<file path="config.mk">
export PLATFORM = ihp-sg13g2
export DESIGN_NAME = conv3x3_stream
export DESIGN_NICKNAME = d
export VERILOG_FILES = /design/src/rtl/conv_pkg.sv /design/src/rtl/conv_adder_tree.sv /design/src/rtl/conv3x3_stream.sv
export SDC_FILE = /design/constraint.sdc
export NUM_CORES = 2
export LEC_CHECK = 0
export CAP_MARGIN = 20
export CORE_UTILIZATION = 35
export CTS_CLUSTER_DIAMETER = 120
export DETAILED_ROUTE_END_ITERATION = 16
export DONT_BUFFER_PORTS = 1
export HOLD_SLACK_MARGIN = 0.05
export SLEW_MARGIN = 20
export SYNTH_ARGS = -nofsm -noshare
export SYNTH_HDL_FRONTEND = slang
export SYNTH_HIERARCHICAL = 1
export SYNTH_SLANG_ARGS = --single-unit
</file>
<file path="constraint.sdc">
create_clock -name clk -period 3.6 [get_ports clk]
set_input_delay 0.18 -clock clk [delete_from_list [all_inputs] [get_ports clk]]
set_output_delay 0.18 -clock clk [all_outputs]
set_load 0.02 [all_outputs]
</file>
<file path="src/rtl/conv_pkg.sv">
// rtl/conv_pkg.sv - shared tap count, default high-pass kernel and width helpers for conv3x3_stream
package conv_pkg;

    localparam int TAPS = 9;

    // Row-major, index 0 = top-left.
    localparam int HPF_KERNEL [TAPS] = '{0, -1, 0, -1, 5, -1, 0, -1, 0};

    function automatic int prod_w(input int data_w, input int coef_w);
        return data_w + coef_w + 1;
    endfunction

    function automatic int acc_w(input int data_w, input int coef_w);
        return prod_w(data_w, coef_w) + 4;
    endfunction

    function automatic int round_bias(input int shift);
        return (shift > 0) ? (1 << (shift - 1)) : 0;
    endfunction

endpackage

</file>
<file path="src/rtl/conv_adder_tree.sv">
// rtl/conv_adder_tree.sv - 4-stage pipelined signed adder tree 9->5->3->2->1 with stall enable and per-stage valids
module conv_adder_tree
    import conv_pkg::*;
#(
    parameter int IN_W  = 18,
    parameter int ACC_W = 22
) (
    input  logic                     clk,
    input  logic                     rst,
    input  logic                     i_en,
    input  logic                     i_valid,
    input  logic [TAPS*IN_W-1:0]     i_terms,
    output logic                     o_valid,
    output logic signed [ACC_W-1:0]  o_sum
);

    logic signed [ACC_W-1:0] w_term [TAPS];

    for (genvar k = 0; k < TAPS; k++) begin : g_ext
        assign w_term[k] = {{(ACC_W-IN_W){i_terms[IN_W*(k+1)-1]}}, i_terms[IN_W*k +: IN_W]};
    end

    logic signed [ACC_W-1:0] r_s2 [5];
    logic signed [ACC_W-1:0] r_s3 [3];
    logic signed [ACC_W-1:0] r_s4 [2];
    logic signed [ACC_W-1:0] r_s5;
    logic [3:0]              r_v;

    // The odd term of each level is carried forward unchanged to stay aligned.
    always_ff @(posedge clk or negedge rst) begin
        if (!rst) begin
            r_v <= '0;
            for (int i = 0; i < 5; i++) r_s2[i] <= '0;
            for (int i = 0; i < 3; i++) r_s3[i] <= '0;
            for (int i = 0; i < 2; i++) r_s4[i] <= '0;
            r_s5 <= '0;
        end else if (i_en) begin
            r_v <= {r_v[2:0], i_valid};
            for (int i = 0; i < 4; i++) r_s2[i] <= w_term[2*i] + w_term[2*i+1];
            r_s2[4] <= w_term[8];
            r_s3[0] <= r_s2[0] + r_s2[1];
            r_s3[1] <= r_s2[2] + r_s2[3];
            r_s3[2] <= r_s2[4];
            r_s4[0] <= r_s3[0] + r_s3[1];
            r_s4[1] <= r_s3[2];
            r_s5    <= r_s4[0] + r_s4[1];
        end
    end

    assign o_valid = r_v[3];
    assign o_sum   = r_s5;

endmodule

</file>
<file path="src/rtl/conv3x3_stream.sv">
// rtl/conv3x3_stream.sv - 3x3 window times runtime signed kernel, pipelined sum, shift and unsigned saturation
// Optional round-half-up before the shift when CONV_ROUND_EN is defined.
module conv3x3_stream
    import conv_pkg::*;
#(
    parameter int DATA_WIDTH = 8,
    parameter int COEF_WIDTH = 9,
    parameter int OUT_SHIFT  = 0
) (
    input  logic                       clk,
    input  logic                       rst,
    input  logic                       s_valid,
    output logic                       s_ready,
    input  logic [TAPS*DATA_WIDTH-1:0] s_data,
    output logic                       m_valid,
    input  logic                       m_ready,
    output logic [DATA_WIDTH-1:0]      m_data,
    output logic                       m_sat,
    input  logic                       cfg_we,
    input  logic [3:0]                 cfg_addr,
    input  logic [COEF_WIDTH-1:0]      cfg_data,
    input  logic                       cfg_commit
);

    localparam int PROD_W = prod_w(DATA_WIDTH, COEF_WIDTH);
    localparam int ACC_W  = acc_w(DATA_WIDTH, COEF_WIDTH);
    localparam int RES_W  = ACC_W + 1;

    logic signed [COEF_WIDTH-1:0] r_shadow [TAPS];
    logic signed [COEF_WIDTH-1:0] r_active [TAPS];
    logic [TAPS*PROD_W-1:0]       r_prod;
    logic                         r_s1_valid;
    logic                         w_en;
    logic                         w_tree_valid;
    logic signed [ACC_W-1:0]      w_sum;
    logic signed [PROD_W-1:0]     w_prod [TAPS];

    assign w_en    = !w_tree_valid || m_ready;
    assign s_ready = w_en;
    assign m_valid = w_tree_valid;

    // A write landing in the commit cycle bypasses the shadow straight into the active bank.
    always_ff @(posedge clk or negedge rst) begin
        if (!rst) begin
            for (int k = 0; k < TAPS; k++) begin
                r_shadow[k] <= COEF_WIDTH'(HPF_KERNEL[k]);
                r_active[k] <= COEF_WIDTH'(HPF_KERNEL[k]);
            end
        end else begin
            for (int k = 0; k < TAPS; k++) begin
                if (cfg_we && cfg_addr == 4'(k)) r_shadow[k] <= cfg_data;
                if (cfg_commit) r_active[k] <= (cfg_we && cfg_addr == 4'(k)) ? cfg_data : r_shadow[k];
            end
        end
    end

    for (genvar k = 0; k < TAPS; k++) begin : g_mul
        logic signed [PROD_W-1:0] w_pix_ext;
        logic signed [PROD_W-1:0] w_coef_ext;
        assign w_pix_ext  = {{(PROD_W-DATA_WIDTH){1'b0}}, s_data[DATA_WIDTH*(k+1)-1 -: DATA_WIDTH]};
        assign w_coef_ext = {{(PROD_W-COEF_WIDTH){r_active[k][COEF_WIDTH-1]}}, r_active[k]};
        assign w_prod[k]  = w_pix_ext * w_coef_ext;
    end

    always_ff @(posedge clk or negedge rst) begin
        if (!rst) begin
            r_s1_valid <= 1'b0;
            r_prod     <= '0;
        end else if (w_en) begin
            r_s1_valid <= s_valid;
            for (int k = 0; k < TAPS; k++) r_prod[k*PROD_W +: PROD_W] <= w_prod[k];
        end
    end

    conv_adder_tree #(
        .IN_W  (PROD_W),
        .ACC_W (ACC_W)
    ) u_tree (
        .clk     (clk),
        .rst     (rst),
        .i_en    (w_en),
        .i_valid (r_s1_valid),
        .i_terms (r_prod),
        .o_valid (w_tree_valid),
        .o_sum   (w_sum)
    );

    localparam logic signed [RES_W-1:0] PIX_MAX = RES_W'((1 << DATA_WIDTH) - 1);
`ifdef CONV_ROUND_EN
    localparam logic signed [RES_W-1:0] ROUND_ADD = RES_W'(round_bias(OUT_SHIFT));
`else
    localparam logic signed [RES_W-1:0] ROUND_ADD = '0;
`endif

    logic signed [RES_W-1:0] w_biased;
    logic signed [RES_W-1:0] w_res;

    // One extra bit keeps the rounding add from wrapping.
    assign w_biased = {w_sum[ACC_W-1], w_sum} + ROUND_ADD;
    assign w_res    = w_biased >>> OUT_SHIFT;

    always_comb begin
        m_data = w_res[DATA_WIDTH-1:0];
        m_sat  = 1'b0;
        if (w_res[RES_W-1]) begin
            m_data = '0;
            m_sat  = 1'b1;
        end else if (w_res > PIX_MAX) begin
            m_data = '1;
            m_sat  = 1'b1;
        end
    end

endmodule

</file>
==> run summary <==
The run finished, with violations left. The checks that failed: hold timing, fanout limit. For the H-tree level count, the log shows 4.

The post-route netlist has 2.097% of its cells at a drive strength greater than 1. Measured along the y axis, the die boundary spans 570.7 µm. Final critical path time including I/O delays and setup: 3182 ps. After synthesis, the mean cell area works out to 12.79 µm². In this run the clock root is driven by a sg13g2_buf_16. The count of buffers added on input and output ports is 0. The net switching fraction of the power was 39.83%; the largest vdd supply drop was 0.04997 V. For the worst-case headroom to the max-slew limit, the log shows 61.39%.

The tools report the die area as 325700 µm². The run gives 13.3% as the clock group share of total power. The worst hold slack across all endpoints is -8.245 ps.

The number of remaining DRC errors was 0; the number of buffers on the longest clock path was 3. The net count after synthesis was 7945; the layout overhead on the synthesized area was 0.9352%. In this run the worst path has a maximum fanout of 8. For this design, the slowest cell found on the critical path is sg13g2_o21ai_1. For the net count of the finished layout, the log shows 7611.

The count of instances resized after the clock tree is built is 0, and the number of ports placed on the die boundary is 102. In this run the power spent charging and discharging nets is 18440 µW. The initial antenna violation count is 12, and the peak per-stage delay on the critical path is 350 ps. The count of endpoints failing hold in the final timing report came out at 3. Static timing analysis puts the maximum clock frequency at 314.3 MHz.

For the number of pins with negative max-slew slack in the final report, the log shows 0. TritonCTS built the clock tree. The mapped cell area was 100500 µm².

The tools report the overall power after layout as 46310 µW. Row generation in the floorplan step produced 141 rows. Summing over every cut layer, the via total after detailed routing is 50720. Sequential cells burn 30.2% of the power. The logs give 14.32 ps for the clock skew and 12800 µm for the amount of wire on Metal4 after detailed routing. For the pin count of the biggest net entering global routing, the log shows 23. The slew of the pin with the lowest slew margin works out to 968.2 ps. The layout has 18534 filler cells.

For this run, the leading register cell type out of synthesis is sg13g2_dfrbpq_1. Clock-pin slew was measured on the worst setup and hold paths at 30 ps. Measured along the x axis, the die boundary spans 570.7 µm. STA classifies the critical path endpoint as a flip-flop.

For the max-fanout violation count, the log shows 1. For this run, the share of the core covered by cells in the final layout is 35.54%. The share of the clock period used by the worst path works out to 88.38%.

Setup repair after global routing left no endpoint under its margin. In this run the standard cell core region covers 285300 µm². After synthesis the netlist holds a flip-flop and latch count of 534.

The internal power was 27850 µW. The run gives 0 as the total grt overflow. By instance count, the cell type seen most on the critical path is sg13g2_o21ai_1. Data on the critical path arrives at its endpoint at 3420 ps. At the later pin of the worst-skew pair, clock insertion delay measures 360 ps.

Dividing the detail-routed wire length by the instance count gives 28.55 µm. The number of max-cap violations was 0. For this block, wires on Metal2 add up to 111700 µm. The via count of the first global-routing pass is 47635, and the total number of yosys warnings is 4. The data required time of the critical path is 3830 ps. Traced cell by cell, the critical path runs through buf_1 -> nor2b_1 -> o21ai_1 -> nand3_1 -> mux2_1 -> mux2_1 -> and4_1 -> a22oi_1 -> or2_1 -> xnor2_1 -> a221oi_1 -> o21ai_1 -> o21ai_1 -> nand2b_1 -> o21ai_1 -> xnor2_1 -> o21ai_1. STA classifies the critical path startpoint as a flip-flop.

In this run the remaining antenna-violating nets after routing total 0. The clock sink count was 534; the final count of negative-setup-slack endpoints was 0. The logs give 56.5% for the share of power burned in combinational logic and 0 for the tapcell count. The first routing iteration left 3447 violations. The min-delay analysis places its worst path in the category primary input to flip-flop. The pre-antenna-repair detailed-routing pass consisted of 5 iterations.

Using the TritonRoute via totals, the vias-per-cell ratio works out to 6.652. Summed over all cells, the static leakage comes to 11.98 µW. At the end of routability-driven placement, the weighted congestion stood at 0.4656.

The number of buffers added by the clock tree synthesis step is 87, and the estimated wirelength of the detail-placed design is 157900 µm. The first global-routing pass estimated 327600 µm of wire. The portion of the post-synthesis area used by sequential elements is 26.04%. Summed over all nets, wire length on Metal3 after detailed routing comes to 92610 µm. Synthesis instantiated 42 different standard cells from the library. In the synthesized netlist, the number of instances is 7854. Power spread over the standard cell area amounts to 456.7 nW/µm². The tools report the sum of routed wire length over all layers as 217700 µm. The summed negative setup slack over all endpoints came out at 0 ps.

The worst setup path is of the flip-flop to flip-flop kind. Once the floorplan was initialized, standard cells occupied 35.21% of the core. Global routing consumed, over all layers together, 8.272% of the routing resources.
-- power groups by stage --
stage / Combinational, µW / Sequential [µW] / Clock, µW
finish: 26200 / 14000 / 6140
global route: 29000 / 14300 / 6400
CTS: 26000 / 14000 / 6160
detailed placement: 25800 / 14000 / 0
global placement: 25100 / 14000 / 0
floorplan: 23200 / 12700 / 0
-- cells in the final DEF (no fill, tap or decap), drive strengths merged --
master | synthesis | final
or3 | 34 | 34
or4 | 7 | 7
nor2b | 276 | 276
xnor2 | 946 | 946
antennanp | 0 | 91
nand3 | 146 | 146
nand3b | 30 | 30
buf | 849 | 463
xor2 | 295 | 295
nand4 | 89 | 89
inv | 220 | 221
nor4 | 41 | 41
and2 | 167 | 167
nor3 | 162 | 162
dfrbpq | 534 | 534
nand2b | 209 | 209
a21o | 152 | 152
o21ai | 792 | 792
mux2 | 272 | 272
nand2 | 1015 | 1015
and3 | 38 | 38
a21oi | 499 | 499
and4 | 23 | 23
a22oi | 142 | 142
or2 | 156 | 156
nor2 | 664 | 664
dlygate4sd3 | 0 | 65
a221oi | 96 | 96
-- routing by layer --
metal | share of wire (%) | vias up | GRT usage (%)
Metal1 | - | 25705 | -
Metal2 | 51 | 23275 | 20.51
Metal3 | 43 | 1662 | 12.91
Metal4 | 5.9 | 78 | 0.3699
Metal5 | 0.28 | - | 0
-- cell usage after synthesis (81+ instances only) --
cell	instances	area, µm²
sg13g2_a21o_1	151	1918
sg13g2_a21oi_1	493	4472
sg13g2_a221oi_1	96	1393
sg13g2_a22oi_1	142	1541
sg13g2_and2_1	167	1515
sg13g2_buf_1	518	3759
sg13g2_buf_2	213	1932
sg13g2_buf_4	81	1176
sg13g2_dfrbpq_1	534	26160
sg13g2_inv_1	217	1181
sg13g2_mux2_1	272	4935
sg13g2_nand2_1	1012	7345
sg13g2_nand2b_1	207	1878
sg13g2_nand3_1	146	1325
sg13g2_nand4_1	89	968.9
sg13g2_nor2_1	661	4797
sg13g2_nor2b_1	253	2295
sg13g2_nor3_1	158	1433
sg13g2_o21ai_1	792	7185
sg13g2_or2_1	155	1406
sg13g2_xnor2_1	946	13730
sg13g2_xor2_1	295	4282
-- worst max-delay path, delay by kind of cell, from the launching register on --
| kind | cells | cell delay [ps] |
|---|---|---|
| buffers and inverters | 1 | 200 |
| and+or+nand+nor | 5 | 730 |
| AOI/OAI and AO/OA | 7 | 1240 |
| muxes | 2 | 370 |
| xor gates and xnor gates | 2 | 270 |
| DFF | 1 | 250 |
-- stage by stage --
step / setup WS [ps] / cells / cell area, µm²
6_report: 418.2 / 7625 / 101400
5_1_grt: 147.6 / 7559 / 101000
4_1_cts: 446.2 / 7521 / 100800
3_5_place_dp: 452.6 / 7354 / 95140
3_3_place_gp: 554.6 / 7354 / 95140
2_1_floorplan: 941.3 / 7854 / 100500
-- sequential cells by signal, indices dropped and copies added (netlist names) --
| name | count |
|---|---|
| u_tree/r_s3 | 58 |
| u_tree/o_sum | 22 |
| r_shadow | 81 |
| r_s1_valid | 1 |
| g_mul.w_coef_ext | 81 |
| u_tree/r_s4 | 40 |
| u_tree/r_v | 4 |
| u_tree/r_s2 | 94 |
| r_prod | 153 |
-- cell families (layout without fill, tap and decap cells) --
kind of cell | Yosys count | after routing | share of synthesized area [%]
compound gates | 1681 | 1681 | 16.54
xor+xnor | 1241 | 1241 | 17.93
buf+inv | 1069 | 749 | 9.037
flops | 534 | 534 | 26.04
mux | 272 | 272 | 4.913
other cells | 0 | 91 | 0
simple gates | 3057 | 3057 | 25.53
-- final timing paths --
| check | slack (ps) | depth (start not counted) | from | to |
|---|---|---|---|---|
| hold reg to reg | 280 | 2 | r_prod[147]$_DFFE_PN0P_ | r_prod[147]$_DFFE_PN0P_ |
| setup / recovery | 420 | 17 | g_mul[7].w_coef_ext[2]$_DFFE_PN1P_ | r_prod[139]$_DFFE_PN0P_ |
| min in group asynchronous | 440 | 3 | rst | r_shadow[52]$_DFF_PN1_ |
| max in group asynchronous | 1740 | 9 | rst | u_tree/r_s3[2]$_DFFE_PN0P_ |
| setup reg to reg | 420 | 17 | g_mul[7].w_coef_ext[2]$_DFFE_PN1P_ | r_prod[139]$_DFFE_PN0P_ |
| hold / removal | -8 | 1 | cfg_data[3] | r_shadow[66]$_DFF_PN1_ |
-- layout make-up --
type	count	area [µm²]	area share, %
multi-input cells	6251	65210	64.32
flip-flops and latches	534	26160	25.80
clock buffers	102	4605	4.542
repair buffers	426	3705	3.654
inverters	220	1207	1.190
diodes	91	495.3	0.4885
clock inverters	1	5.443	0.005369
-- repair_timing --
item                                    CTS  global route
endpoints found under the hold margin    89             1
endpoints found under the setup margin    0             0
setup buffers                             0             0
hold buffers                             64             1
No activity file was read; power rests on OpenSTA's default activity.
